**src/rtl/load_store_unit.sv**
```systemverilog
// Load/store sequencer: one request in, one memory cycle, one registered response.
// Checks width/alignment up front so illegal requests never reach memory.
module load_store_unit #(
    parameter int RegBits = 32
) (
    input  logic               clk_i,
    input  logic               rst_ni,
    input  logic               req_valid_i,
    output logic               req_ready_o,
    input  logic               req_we_i,
    input  logic [2:0]         req_funct3_i,
    input  logic [RegBits-1:0] req_addr_i,
    input  logic [RegBits-1:0] req_wdata_i,
    output logic               resp_valid_o,
    input  logic               resp_ready_i,
    output logic [RegBits-1:0] resp_rdata_o,
    output logic               resp_err_o,
    output logic [RegBits-1:0] mem_a_o,
    output logic [RegBits-1:0] mem_wd_o,
    output logic [1:0]         mem_we_o,
    input  logic [RegBits-1:0] mem_rd_i
);

    typedef enum logic [1:0] {
        IDLE   = 2'd0,
        ACCESS = 2'd1,
        RESP   = 2'd2
    } state_t;

    state_t             state_q, state_d;
    logic [RegBits-1:0] addr_q, wdata_q, rdata_q, rdata_ext;
    logic [2:0]         funct3_q;
    logic               we_q, err_q;
    logic               accept, f3_ok, misaligned, req_bad;

    assign accept = req_valid_i && (state_q == IDLE);

    always_comb begin
        f3_ok = 1'b0;
        if (req_we_i)
            f3_ok = req_funct3_i inside {3'd0, 3'd1, 3'd2};
        else
            f3_ok = req_funct3_i inside {3'd0, 3'd1, 3'd2, 3'd4, 3'd5};
        misaligned = ((req_funct3_i[1:0] == 2'b01) && req_addr_i[0])
                  || ((req_funct3_i[1:0] == 2'b10) && (req_addr_i[1:0] != 2'b00));
        req_bad = !f3_ok || misaligned;
    end

    always_comb begin
        rdata_ext = mem_rd_i;
        unique case (funct3_q)
            3'd0:    rdata_ext = {{(RegBits-8){mem_rd_i[7]}}, mem_rd_i[7:0]};
            3'd1:    rdata_ext = {{(RegBits-16){mem_rd_i[15]}}, mem_rd_i[15:0]};
            3'd4:    rdata_ext = {{(RegBits-8){1'b0}}, mem_rd_i[7:0]};
            3'd5:    rdata_ext = {{(RegBits-16){1'b0}}, mem_rd_i[15:0]};
            default: rdata_ext = mem_rd_i;
        endcase
    end

    always_ff @(posedge clk_i or negedge rst_ni) begin
        if (!rst_ni) state_q <= IDLE;
        else         state_q <= state_d;
    end

    always_comb begin
        state_d = state_q;
        unique case (state_q)
            IDLE:    if (accept) state_d = req_bad ? RESP : ACCESS;
            ACCESS:  state_d = RESP;
            RESP:    if (resp_ready_i) state_d = IDLE;
            default: state_d = IDLE;
        endcase
    end

    always_comb begin
        req_ready_o  = (state_q == IDLE);
        resp_valid_o = (state_q == RESP);
        resp_rdata_o = rdata_q;
        resp_err_o   = err_q;
        mem_a_o      = addr_q;
        mem_wd_o     = wdata_q;
        // Write enable is purely state-decoded so reset kills it instantly.
        mem_we_o     = 2'b00;
        if (state_q == ACCESS && we_q)
            mem_we_o = funct3_q[1:0] + 2'd1;
    end

    always_ff @(posedge clk_i or negedge rst_ni) begin
        if (!rst_ni) begin
            addr_q   <= '0;
            wdata_q  <= '0;
            funct3_q <= '0;
            we_q     <= 1'b0;
            rdata_q  <= '0;
            err_q    <= 1'b0;
        end else if (accept) begin
            addr_q   <= req_addr_i;
            wdata_q  <= req_wdata_i;
            funct3_q <= req_funct3_i;
            we_q     <= req_we_i;
            rdata_q  <= '0;
            err_q    <= req_bad;
        end else if (state_q == ACCESS) begin
            rdata_q  <= we_q ? '0 : rdata_ext;
            err_q    <= 1'b0;
        end
    end

endmodule
```
**config.mk**
```make
export PLATFORM = ihp-sg13g2
export DESIGN_NAME = load_store_unit
export DESIGN_NICKNAME = d
export VERILOG_FILES = /design/src/rtl/load_store_unit.sv
export SDC_FILE = /design/constraint.sdc
export NUM_CORES = 1
export LEC_CHECK = 0
export BUFFER_PORTS_ARGS = -buffer_cell sg13g2_buf_2
export CAP_MARGIN = 25
export CORE_UTILIZATION = 40
export DETAILED_ROUTE_END_ITERATION = 10
export GPL_ROUTABILITY_DRIVEN = 0
export GPL_TIMING_DRIVEN = 1
export PLACE_DENSITY = 0.69
export SLEW_MARGIN = 25
export SYNTH_ARGS = -nofsm -noshare
export SYNTH_HDL_FRONTEND = slang
export SYNTH_SLANG_ARGS = --single-unit
```
**constraint.sdc**
```tcl
create_clock -name clk_i -period 1 [get_ports clk_i]
set_input_delay 0.2 -clock clk_i [delete_from_list [all_inputs] [get_ports clk_i]]
set_output_delay 0.2 -clock clk_i [all_outputs]
set_load 0.005 [all_outputs]
```
**ihp-sg13g2_excerpts/config.mk**
```make
# From ihp-sg13g2/config.mk (excerpt)
# The design's config.mk overrides what is set with ?=.
export DONT_USE_CELLS += \
sg13g2_lgcp_1 \
sg13g2_sighold \
sg13g2_slgcp_1 \
sg13g2_dfrbp_2
export MIN_ROUTING_LAYER    ?= Metal2
export MAX_ROUTING_LAYER    ?= Metal5
```
**ihp-sg13g2_excerpts/tech.lef**
```lef
# From ihp-sg13g2/lef/sg13g2_tech.lef (excerpt)
LAYER Metal2
  TYPE ROUTING ;
  DIRECTION VERTICAL ;
  PITCH 0.48 ;
  WIDTH 0.20 ;
END Metal2
LAYER Metal3
  TYPE ROUTING ;
  DIRECTION HORIZONTAL ;
  PITCH 0.42 ;
  WIDTH 0.20 ;
END Metal3
LAYER Metal4
  TYPE ROUTING ;
  DIRECTION VERTICAL ;
  PITCH 0.48 ;
  WIDTH 0.20 ;
END Metal4
LAYER Metal5
  TYPE ROUTING ;
  DIRECTION HORIZONTAL ;
  PITCH 0.42 ;
  WIDTH 0.20 ;
END Metal5
# From ihp-sg13g2/lef/sg13g2_stdcell.lef (excerpt)
SITE CoreSite
  CLASS CORE ;
  SIZE 0.48 BY 3.78 ;
END CoreSite
```
**ihp-sg13g2_excerpts/setRC.tcl**
```tcl
# From ihp-sg13g2/setRC.tcl (excerpt)
# Resistance in kohm and capacitance in pF, per um of wire. Final timing uses extracted values instead.
set_layer_rc -layer Metal2 -resistance 2.53519E-03 -capacitance 1.69121E-04
set_layer_rc -layer Metal3 -resistance 1.54329E-03 -capacitance 1.82832E-04
set_layer_rc -layer Metal4 -resistance 6.31424E-04 -capacitance 1.66454E-04
set_layer_rc -layer Metal5 -resistance 6.84051E-04 -capacitance 8.57431E-05
set_wire_rc -signal -resistance 2.07259E-03 -capacitance 1.73072E-04
set_wire_rc -clock -resistance 2.48603E-03 -capacitance 1.44812E-04
```
**ihp-sg13g2_excerpts/cells.lib**
```liberty
/* An excerpt, not the whole library; the values are those that the flow read. Cells: for some kinds
   of gate, the type with the most instances after synthesis (run 1). Some cells of the worst setup
   path after synthesis (run 1) are included. Some of that path's arcs have their delay table, with
   only the index points near the path's slews and loads. Where several tables fit an arc's edges,
   the slowest sets its delay; tables that set no delay on this path are left out. Further tables
   are examples, with their first few index points only. Other cells, attributes and tables are
   omitted. */
/* ihp-sg13g2/lib/sg13g2_stdcell_typ_1p20V_25C.lib */
library (sg13g2_stdcell_typ_1p20V_25C) {
  delay_model : table_lookup;
  capacitive_load_unit (1,pf);
  leakage_power_unit : "1pW";
  time_unit : "1ns";
  voltage_unit : "1V";
  input_threshold_pct_fall : 50;
  input_threshold_pct_rise : 50;
  nom_temperature : 25;
  nom_voltage : 1.2;
  output_threshold_pct_fall : 50;
  output_threshold_pct_rise : 50;
  slew_lower_threshold_pct_fall : 20;
  slew_lower_threshold_pct_rise : 20;
  slew_upper_threshold_pct_fall : 80;
  slew_upper_threshold_pct_rise : 80;
  operating_conditions (sg13g2_stdcell_typ_1p20V_25C) {
    process : 1;
    temperature : 25;
    voltage : 1.2;
  }
  lu_table_template (TIMING_DELAY_7x7ds1) {
    variable_1 : input_net_transition;
    variable_2 : total_output_net_capacitance;
  }
  power_lut_template (passive_POWER_7x1ds1) {
    variable_1 : input_transition_time;
  }
  cell (sg13g2_buf_16) {
    area : 45.36;
    pin (X) {
      direction : "output";
      function : "A";
      max_capacitance : 4.8;
      timing () {
        related_pin : "A";
        timing_sense : positive_unate;
        timing_type : combinational;
        cell_fall (TIMING_DELAY_7x7ds1) {
          index_1 ("0.0186, 0.0966");
          index_2 ("0.001, 0.3744");
          values ( \
            "0.0631229, 0.12956", \
            "0.100157, 0.167888" \
          );
        }
      }
    }
    pin (A) {
      direction : "input";
      capacitance : 0.0170499;
    }
  }
  cell (sg13g2_dfrbpq_1) {
    area : 48.9888;
    cell_leakage_power : 510.516;
    pin (Q) {
      direction : "output";
      function : "IQ";
      max_capacitance : 0.3;
      timing () {
        related_pin : "CLK";
        timing_sense : non_unate;
        timing_type : rising_edge;
        cell_fall (TIMING_DELAY_7x7ds1) {
          index_1 ("0.0186, 0.0966");
          index_2 ("0.001, 0.0234");
          values ( \
            "0.154285, 0.209118", \
            "0.191894, 0.246853" \
          );
        }
      }
    }
    pin (CLK) {
      direction : "input";
      capacitance : 0.00276968;
      internal_power () {
        rise_power (passive_POWER_7x1ds1) {
          index_1 ("0.0186, 0.0966");
          values ( \
            "0.0110468, 0.0106605" \
          );
        }
      }
    }
    pin (D) {
      direction : "input";
      capacitance : 0.00141962;
    }
    pin (RESET_B) {
      direction : "input";
      capacitance : 0.00508666;
    }
    ff (IQ,IQN) {
      clear : "RESET_B'";
      clocked_on : "CLK";
      next_state : "D";
    }
  }
  cell (sg13g2_inv_1) {
    area : 5.4432;
    cell_leakage_power : 63.0032;
    pin (Y) {
      direction : "output";
      function : "!(A)";
      max_capacitance : 0.3;
    }
    pin (A) {
      direction : "input";
      capacitance : 0.00286745;
    }
  }
  cell (sg13g2_mux2_1) {
    area : 18.144;
    cell_leakage_power : 246.339;
    pin (X) {
      direction : "output";
      function : "(!S*A0)+(S*A1)";
      max_capacitance : 0.3;
      timing () {
        related_pin : "S";
        timing_sense : negative_unate;
        timing_type : combinational;
        when : "(A0 * !A1)";
        cell_rise (TIMING_DELAY_7x7ds1) {
          index_1 ("0.0186, 0.0966");
          index_2 ("0.001, 0.0234, 0.039");
          values ( \
            "0.115562, 0.184804, 0.228487", \
            "0.148863, 0.218209, 0.261906" \
          );
        }
      }
    }
    pin (A0) {
      direction : "input";
      capacitance : 0.00278055;
    }
    pin (A1) {
      direction : "input";
      capacitance : 0.00288461;
    }
    pin (S) {
      direction : "input";
      capacitance : 0.00505031;
    }
  }
  cell (sg13g2_nand2_2) {
    area : 10.8864;
    pin (Y) {
      direction : "output";
      function : "!(A*B)";
      max_capacitance : 0.6;
      timing () {
        related_pin : "B";
        timing_sense : negative_unate;
        timing_type : combinational;
        cell_fall (TIMING_DELAY_7x7ds1) {
          index_1 ("0.0186, 0.0966, 0.174");
          index_2 ("0.001, 0.0468");
          values ( \
            "0.0335398, 0.133185", \
            "0.0573555, 0.170153", \
            "0.0707263, 0.201703" \
          );
        }
      }
    }
    pin (A) {
      direction : "input";
      capacitance : 0.00559162;
    }
    pin (B) {
      direction : "input";
      capacitance : 0.00571313;
    }
  }
  cell (sg13g2_nor2_2) {
    area : 10.8864;
    pin (Y) {
      direction : "output";
      function : "!(A+B)";
      max_capacitance : 0.3;
      timing () {
        related_pin : "A";
        timing_sense : negative_unate;
        timing_type : combinational;
        cell_rise (TIMING_DELAY_7x7ds1) {
          index_1 ("0.0186, 0.0966");
          index_2 ("0.001, 0.0234");
          values ( \
            "0.0393946, 0.106203", \
            "0.0627281, 0.136898" \
          );
        }
      }
    }
    pin (A) {
      direction : "input";
      capacitance : 0.00580332;
    }
    pin (B) {
      direction : "input";
      capacitance : 0.00560432;
    }
  }
  cell (sg13g2_o21ai_1) {
    area : 9.072;
    cell_leakage_power : 126.64;
    pin (Y) {
      direction : "output";
      function : "!((A1+A2)*B1)";
      max_capacitance : 0.3;
    }
    pin (A1) {
      direction : "input";
      capacitance : 0.00337155;
    }
    pin (A2) {
      direction : "input";
      capacitance : 0.0033406;
    }
    pin (B1) {
      direction : "input";
      capacitance : 0.00320963;
    }
  }
}
```
-- Use of the excerpt's cells after synthesis (run 1)
- instances and area (library cell ; number ; area (µm²)):
    dfrbpq_1 ; 103 ; 5045.8
    mux2_1 ; 77 ; 1397.1
    o21ai_1 ; 66 ; 598.8
    inv_1 ; 18 ; 98.0
    buf_16 ; 9 ; 408.2
    nor2_2 ; 4 ; 43.5
    nand2_2 ; 1 ; 10.9
    other types (14) ; 46 ; 447.6
    all cells ; 324 ; 8049.9

-- Worst setup path after synthesis (run 1), arc by arc
OpenSTA, ideal clock, no wires.
- path kind: register to register
- clock arrival at the launching flip-flop: 0.0000 ns
- arc by arc (library cell ; arc ; edge in and out ; slew at the input (ns) ; fanout ; load (pF) ; cell delay (ns) ; arrival at the output (ns)):
    dfrbpq_1 ; CLK to Q ; rise to fall ; 0.0000 ; 1 ; 0.0168 ; 0.1839 ; 0.1839
    buf_16 ; A to X ; fall to fall ; 0.0597 ; 10 ; 0.0332 ; 0.0884 ; 0.2723
    nor2_2 ; A to Y ; fall to rise ; 0.0236 ; 2 ; 0.0110 ; 0.0708 ; 0.3431
    nand2_2 ; B to Y ; rise to fall ; 0.0690 ; 1 ; 0.0168 ; 0.0862 ; 0.4292
    buf_16 ; A to X ; fall to fall ; 0.0651 ; 7 ; 0.1174 ; 0.1061 ; 0.5353
    buf_16 ; A to X ; fall to fall ; 0.0389 ; 10 ; 0.0500 ; 0.0815 ; 0.6169
    mux2_1 ; S to X ; fall to rise ; 0.0259 ; 1 ; 0.0014 ; 0.1200 ; 0.7368
- arrival time: 0.7368 ns
- data required time: 0.8805 ns
- setup slack: 0.1437 ns

==> results.toml, run 1 <==
[logic_synthesis]
synth_common_cells = "dfrbpq_1, mux2_1, o21ai_1, inv_1, a22oi_1"
ys_seq_area_frac = 0.627
synth_area_um2 = 8050
yosysMostFrequentCell = "dfrbpq_1"
synth_nets = 428
synth_area_leaders = "dfrbpq_1, mux2_1, o21ai_1, buf_16, a22oi_1"
synth_cells = 324
postSynthAreaPerCell_um2 = 24.8
synth.ff_latch_count = 103
ys_warn_count = 1
yosysUniqueCellTypes = 21
yosys.area.top_type = "dfrbpq_1"
synth_top_area_frac = 0.627
synth_flop_cell = "dfrbpq_1"

[global_routing]
track_usage = 0.0753
grt-ovfl-total = 0
antenna_found_initial = 0
grt_pass1_vias = 3780
grt_max_degree = 17
grt_pass1_wl_um = 26400

[routing]
drt-total-wl_um = 18000
drt_first_iter_violations = 87
dr.pass1.iters = 4
vias = 3294
drc = 0
viasPerCell = 5.47
wire_per_inst_um = 29.9
ant_nets = 0

[placed_design]
placed_area_um2 = 9890
hpwl_um = 14600
numPortBuffers = 204
dp_slack_ps = -4.55

[worst_setup_path]
critPathArrivalTime_ps = 820
required_ps = 800
cp-start-kind = "register"
path_max_fanout = 2
crit_path_end_kind = "output pin"
path_class = "register to output pin"

[floorplanning]
start_util = 0.407
die_h_um = 177
num_tap_cells = 0
ioPinCount = 205
rows = 37
die-width_um = 177
dieArea_um2 = 31300
core_area_um2 = 19800

[sta]
whs_ps = 85.3
timing.final.ws_setup_ps = -16.0
max_freq_ghz = 0.984
clock_skew_ps = 2.94
setup_viol = 2
max_slew.worst_pin.slew_ps = 246
drv_fanout = 1
slew_headroom = 0.902
period_minus_slack_ps = 1020
rsz0062_at_grt = "yes"
final.period_utilization = 1.02
slew_viol_final = 0
hold_viol_final = 0

[clock_network]
clk_latency_ps = 290
clockBufferDepth = 2
clk_pin_slew_worst_paths_ps = 30
cts_max_level = 4
cts_made_buffers = 17
cts_tree = "built"
ctsHoldBuffers = 0
cts.sinks = 103
cts_root_buf = "buf_8"

[final_layout]
syn_to_final_growth_pct = 36.2
final_util = 0.554
fin_nets = 699
stdcell_area_um2 = 11000
drive_gt1_frac = 0.442
antenna_cells = 0

[power]
max-vdd-ir-drop_mv = 12.4
power_density_nw_per_um2 = 1250
power.total_uw = 13700
power.leakage_uw = 0.648

[job]
drv_cap = 0

[worst_hold_path]
min_path_type = "input pin to register"

[run_status]
status = "complete, but fails checks"
violations = "max-fanout violations, negative setup slack"
[cells in the final DEF (no fill, tap or decap), drive strengths merged, types with 2 or more instances in the layout]
| master | n |
|---|---|
| buf | 293 |
| dfrbpq | 103 |
| mux2 | 77 |
| o21ai | 66 |
| inv | 27 |
| a22oi | 16 |
| nor2 | 6 |
| nor2b | 3 |
| nand2b | 3 |
| nand2 | 2 |
| nor4 | 2 |
[where the power goes]
| group | internal, uW | total [uW] | switching [uW] |
|---|---|---|---|
| clock network | 2420 | 3630 | 1210 |
| registers | 7000 | 7410 | 405 |
| logic | 1600 | 2670 | 1060 |
| total | 11000 | 13700 | 2670 |
[cells by family (layout without fill, tap and decap cells)]
family,count (synthesis),after routing,synth area share
XOR/XNOR,1,1,0.00180
flip-flops,103,103,0.627
AND/OR/NAND/NOR,17,17,0.0205
multiplexers,77,77,0.174
AO/OA/AOI/OAI,84,84,0.0989
buffers and inverters,42,320,0.0784
[flip-flops by register name (all words and copies together), names as in the netlist]
signal,flops
resp_rdata_o,32
resp_err_o,1
funct3_q,3
we_q,1
mem_wd_o,32
state_q,2
mem_a_o,32
[final cells by class]
type,count,area [um2]
clock buffer,17,749
timing repair buffer,276,2620
multi-input combinational,179,2400
inverter,18,98.0
sequential,103,5050
clock inverter,9,49.0
fill,1027,8840
[layer usage]
metal / share of wire / up-vias / global-route usage / wire length (um)
Metal2: 0.48 / 1487 / 0.163 / 8650
Metal3: 0.51 / 26 / 0.140 / 9210
Metal4: 0.0076 / 0 / 0 / 136
Metal1: - / 1781 / - / -
Metal5: 0 / - / 0 / 0
[metrics by stage]
step | instances | TNS (ps)
floorplan | 324 | 0
global placement | 560 | 0
detailed placement | 560 | -4.55
CTS | 588 | -115
global route | 602 | -867
finish | 602 | -24.5
[worst paths after layout]
check	from	endpoint	slack, ps	cells after the start
worst max-delay path	state_q[0]$_DFFE_PN0P_	mem_we_o[1]	-20	4
worst min-delay path	mem_rd_i[2]	resp_rdata_o[2]$_DFFE_PN0P_	90	3
worst max register to register	state_q[1]$_DFFE_PN0P_	mem_wd_o[13]$_DFFE_PN0P_	10	7
worst min register to register	resp_rdata_o[22]$_DFFE_PN0P_	resp_rdata_o[22]$_DFFE_PN0P_	290	2
max in group asynchronous	rst_ni	resp_rdata_o[25]$_DFFE_PN0P_	470	3
min in group asynchronous	rst_ni	resp_rdata_o[20]$_DFFE_PN0P_	240	2
[timing repair]
action / 4_1_cts / 5_1_grt
setup buffers: 2 / 14
resized for setup: 12 / 16
setup endpoints to repair: 5 / 85
endpoints found under the hold margin: 0 / 0
pin swaps: 2 / 2
[critical path: stages (launching register included)]
cell	delay [ps]
dfrbpq_2	180
nor2b_2	120
nand2_2	80
nor2_2	60
buf_2	90
(Power assumes the default switching activity.)
==> run 2, diff against run 1 <==
--- a/config.mk
+++ b/config.mk
@@ -12,6 +12,7 @@
 export GPL_ROUTABILITY_DRIVEN = 0
 export GPL_TIMING_DRIVEN = 1
 export PLACE_DENSITY = 0.69
+export SETUP_SLACK_MARGIN = 0.5
 export SLEW_MARGIN = 25
 export SYNTH_ARGS = -nofsm -noshare
 export SYNTH_HDL_FRONTEND = slang
==> run 2 against run 1 <==
  * The run still ends with max-fanout violations, negative setup slack unresolved
  * First-iteration DRC count increased by 98%
  * Clock skew increased by 3.0 ps
  * Global-route usage increased by 0.85 points
  * Setup slack got worse by 99 ps
  * Total power increased by 8.3%
  * Cell count increased by 18%
  * Routed wire length increased by 11%
  * Combinational power increased by 35%
  * Register-to-register slack got worse by 30 ps
  * Die area unchanged
  * Non-clock buffer count increased by 100
  * Clock-buffer cell count increased by 6
  * Critical path type unchanged
  * Largest cell class unchanged
==> results.toml, run 2 (synthesized netlist as in run 1, its figures left out) <==
[routing]
drc = 0
viasPerCell = 5.30
vias = 3750
metal2_length_um = 9910
metal3_length_um = 9830
wl_metal4_um = 209
drt-total-wl_um = 20000
dr.pass1.iters = 4
drt_first_iter_violations = 172
ant_nets = 0
wire_per_inst_um = 28.2

[clock_network]
cts_max_level = 4
clk_pin_slew_worst_paths_ps = 30
ctsHoldBuffers = 0
cts_tree = "built"
cts_root_buf = "buf_8"
cts_made_buffers = 17
cts.sinks = 103
clockBufferDepth = 2
clk_latency_ps = 300

[floorplanning]
die_h_um = 177
ioPinCount = 205
num_tap_cells = 0
dieArea_um2 = 31300
start_util = 0.407
die-width_um = 177
rows = 37
core_area_um2 = 19800

[final_layout]
syn_to_final_growth_pct = 57.0
stdcell_area_um2 = 12600
fin_nets = 799
layout_common_cells = "buf_2, buf_1, mux2_1"
fill_cells = 954
regArea_um2 = 5130
antenna_cells = 0
drive_gt1_frac = 0.483
final_common_cell = "buf_2"
multiInputGateArea_um2 = 2420

[sta]
tns_ps = -502
hold_viol_final = 0
drv_fanout = 1
final.period_utilization = 1.11
max_slew.worst_pin.slew_ps = 230
timing.final.ws_setup_ps = -115
slew_headroom = 0.908
max_freq_ghz = 0.897
slew_viol_final = 0
period_minus_slack_ps = 1110
rsz0062_at_grt = "yes"
setup_viol = 36
clock_skew_ps = 5.98

[worst_setup_path]
crit_path_end_kind = "output pin"
reg2regPathDepth = 7
timing.rr.end = "mem_wd_o[24]$_DFFE_PN0P_"
required_ps = 800
path_class = "register to output pin"
cp-start-kind = "register"
critPathArrivalTime_ps = 910
r2r_slack_ps = -20
path_max_fanout = 2
r2r_start = "state_q[1]$_DFFE_PN0P_"

[placed_design]
hpwl_um = 14800
dp_slack_ps = 66.7
numPortBuffers = 204
placed_area_um2 = 10000

[run_status]
status = "complete, but fails checks"
violations = "max-fanout violations, negative setup slack"

[power]
power_density_nw_per_um2 = 1170
power.leakage_uw = 0.575
max-vdd-ir-drop_mv = 12.4

[worst_hold_path]
worstHoldEndpoint = "resp_rdata_o[0]$_DFFE_PN0P_"
worstHoldStart = "mem_rd_i[0]"
min_path_type = "input pin to register"
whs_path_depth = 3

[global_routing]
track_usage = 0.0838
grtUsagemetal3 = 0.149
grt-ovfl-total = 0
use_metal4 = 0
busiest_layer = "Metal2"
use_metal2 = 0.190
grt_pass1_vias = 4118
grt_max_degree = 17
antenna_found_initial = 0
grt_pass1_wl_um = 29200

[job]
drv_cap = 0
==> run 2: changes by cell type in the layout (fill, tap and decap cells not counted), sizes merged <==
cell | before | now
buf | 293 | 399
==> run 2: layout make-up <==
cell class / count / area share
clock inverter: 9 / 0.00387
sequential: 103 / 0.406
timing repair buffer: 376 / 0.328
multi-input combinational: 179 / 0.191
clock buffer: 23 / 0.0627
inverter: 18 / 0.00775
==> run 2: what timing repair did <==
| action | in CTS | in global routing |
|---|---|---|
| setup buffers | 84 | 30 |
| resized for setup | 62 | 70 |
| setup endpoints to repair | 204 | 205 |
| pin swaps | 8 | 27 |
==> run 2: worst max-delay path by stage <==
stage                      startpoint  cells past startpoint                           end
4_1_cts        state_q[0]$_DFFE_PN0P_                      5                   mem_we_o[1]
5_1_grt        state_q[0]$_DFFE_PN0P_                      5                   mem_we_o[0]
3_5_place_dp   state_q[0]$_DFFE_PN0P_                      4  resp_rdata_o[14]$_DFFE_PN0P_
2_1_floorplan  state_q[1]$_DFFE_PN0P_                      6       funct3_q[0]$_DFFE_PN0P_
3_3_place_gp              req_valid_i                      5        mem_a_o[5]$_DFFE_PN0P_
6_report       state_q[0]$_DFFE_PN0P_                      5                   mem_we_o[0]
==> run 2: per-stage QoR <==
step                      utilization  std cells  hold slack, ps  power (uW)
final                           0.638        708            72.6       14800
after global placement          0.506        562             279       10000
after CTS                       0.599        678            63.6       14300
after floorplan                     -        324             277        8950
after detailed placement        0.506        562             286       10100
after global routing            0.638        708            62.1       15400
==> run 2: layer usage <==
metal,share of wire,vias to the layer above
Metal5,0.00040,-
Metal4,0.010,2
Metal3,0.49,59
Metal2,0.50,1703
Metal1,-,1986
==> run 2: power by group <==
group | switching, uW | internal, uW
sequential | 403 | 7110
clock | 1220 | 2490
combinational | 1300 | 2310
total | 2920 | 11900
==> run 2: worst max-delay path, stage by stage, from the launching register on <==
cell      delay (ps)
dfrbpq_2         180
nor2b_2          110
buf_2             90
nand2_2           70
nor2_2            80
buf_2             90
==> run 3, diff against run 2 <==
--- a/config.mk
+++ b/config.mk
@@ -7,10 +7,12 @@
 export LEC_CHECK = 0
 export BUFFER_PORTS_ARGS = -buffer_cell sg13g2_buf_2
 export CAP_MARGIN = 25
+export CORE_ASPECT_RATIO = 0.75
 export CORE_UTILIZATION = 40
 export DETAILED_ROUTE_END_ITERATION = 10
 export GPL_ROUTABILITY_DRIVEN = 0
 export GPL_TIMING_DRIVEN = 1
+export MAX_ROUTING_LAYER = Metal4
 export PLACE_DENSITY = 0.69
 export SETUP_SLACK_MARGIN = 0.5
 export SLEW_MARGIN = 25
==> run 3 against run 2 <==
  * The run ends with max-fanout violations unresolved
  * Clock power barely moved
  * Total power down 1.5%
  * Fmax is 12% higher
  * Combinational power down 6.1%
  * Register-to-register slack gained 50 ps
  * Clock-buffer cell count stayed put
  * Critical path depth down 1
  * Non-clock buffer count is 1 lower
  * Design area fell by 3.5%
==> results.toml, run 3 (synthesized netlist as in run 1, its figures left out) <==
[run_status]
status = "complete, but fails checks"
violations = "max-fanout violations"

[routing]
drt-total-wl_um = 19900
viasPerCell = 5.26
dr.pass1.iters = 4
drt_first_iter_violations = 152
wl_metal4_um = 262
vias = 3722
metal2_length_um = 10200
ant_nets = 0
drc = 0
wire_per_inst_um = 28.1
metal3_length_um = 9420

[sta]
slew_viol_final = 0
max_slew.worst_pin.slew_ps = 226
period_minus_slack_ps = 997
rsz0062_at_grt = "yes"
hold_viol_final = 0
tns_ps = 0
setup_viol = 0
max_freq_ghz = 1.00
drv_fanout = 1
clock_skew_ps = 4.51
final.period_utilization = 0.997
slew_headroom = 0.910

[final_layout]
layout_common_cells = "buf_2, buf_1, mux2_1"
final_common_cell = "buf_2"
drive_gt1_frac = 0.488
fin_cells = 707
fin_nets = 798
syn_to_final_growth_pct = 51.5
antenna_cells = 0
final_util = 0.618

[floorplanning]
core_area_um2 = 19700
dieArea_um2 = 31400
die_h_um = 158
start_util = 0.408
num_tap_cells = 0
rows = 32
die-width_um = 199
ioPinCount = 205

[global_routing]
grt_pass1_vias = 4068
grtUsagemetal3 = 0.143
use_metal4 = 0
busiest_layer = "Metal2"
track_usage = 0.115
grt_max_degree = 17
antenna_found_initial = 0
grt-ovfl-total = 0
use_metal2 = 0.192
grt_pass1_wl_um = 28500

[clock_network]
clk_latency_ps = 300
cts_max_level = 4
cts_made_buffers = 17
clk_pin_slew_worst_paths_ps = 30
cts_root_buf = "buf_8"
ctsHoldBuffers = 0
clockBufferDepth = 2
cts_tree = "built"
cts.sinks = 103

[placed_design]
hpwl_um = 14800
numPortBuffers = 204
placed_cells = 564

[power]
p_int_uw = 11700
pwr-share-clk = 0.255
power.total_uw = 14600
power.leakage_uw = 0.584
p_sw_uw = 2890
max-vdd-ir-drop_mv = 24.9
switching_share = 0.198
power_frac_comb = 0.232
power_density_nw_per_um2 = 1200
p_seq_frac = 0.514

[worst_hold_path]
min_path_type = "input pin to register"

[worst_setup_path]
required_ps = 800
crit_path_end_kind = "output pin"
cp-start-kind = "register"
critPathArrivalTime_ps = 800
path_max_fanout = 2
path_class = "register to output pin"

[job]
drv_cap = 0
==> run 3: cell types whose count changed in the layout (fill, tap and decap cells not counted), moves of 3 or more <==
cell	change
buf_1	+3
buf_2	+8
buf_8	-11
buf_4	+8
dfrbpq_1	-8
dfrbpq_2	+8
buf_16	-9
==> run 3: cell type report <==
| class | count | area (um2) |
|---|---|---|
| clock buffers | 23 | 793 |
| clock inverters | 9 | 49.0 |
| inverters | 18 | 98.0 |
| flip-flops and latches | 103 | 5150 |
| repair buffers | 375 | 3690 |
| fillers | 983 | 7550 |
| multi-input cells | 179 | 2410 |
==> run 3: power by group through the flow <==
stage | Clock [uW] | Combinational [uW] | Sequential, uW
floorplan | 0 | 1570 | 7390
global placement | 0 | 2520 | 7460
detailed placement | 0 | 2570 | 7460
CTS | 3770 | 3140 | 7410
global route | 3950 | 3670 | 7600
finish | 3720 | 3390 | 7500
==> run 3: path summary, 6_finish.rpt <==
path	startpoint	to	slack [ps]	cells past startpoint
worst min register to register	resp_err_o$_DFFE_PN0P_	resp_err_o$_DFFE_PN0P_	310	2
worst min-delay path	mem_rd_i[3]	resp_rdata_o[3]$_DFFE_PN0P_	90	3
worst max-delay path	state_q[0]$_DFFE_PN0P_	mem_we_o[0]	3	4
worst max register to register	state_q[1]$_DFFE_PN0P_	mem_wd_o[29]$_DFFE_PN0P_	30	6
max in group asynchronous	rst_ni	mem_a_o[15]$_DFFE_PN0P_	540	3
min in group asynchronous	rst_ni	mem_a_o[23]$_DFFE_PN0P_	160	1
==> run 3: worst max-delay path, stage by stage (launching register included) <==
cell and delay, ps:
dfrbpq_2 180, nor2b_2 120, nand2_2 70, nor2_2 50, buf_2 80
==> run 3: repair_timing <==
item / 4_1_cts / 5_1_grt
setup buffers: 86 / 25
setup endpoints to repair: 205 / 212
resized for setup: 70 / 48
pin swaps: 8 / 3
==> run 3: through the flow <==
stage	worst slack, ps	hold WS [ps]	area (um2)
after floorplan	174	277	8230
after global placement	76.2	278	9980
after detailed placement	49.8	286	9980
after CTS	-6.96	67.6	11800
after global routing	-55.5	65.7	12200
final	3.16	87.1	12200
==> run 3: routing by layer <==
| layer | up-vias | share of wire |
|---|---|---|
| Metal1 | 1984 | - |
| Metal2 | 1676 | 0.51 |
| Metal3 | 62 | 0.47 |
| Metal4 | 0 | 0.013 |
| Metal5 | - | 0 |
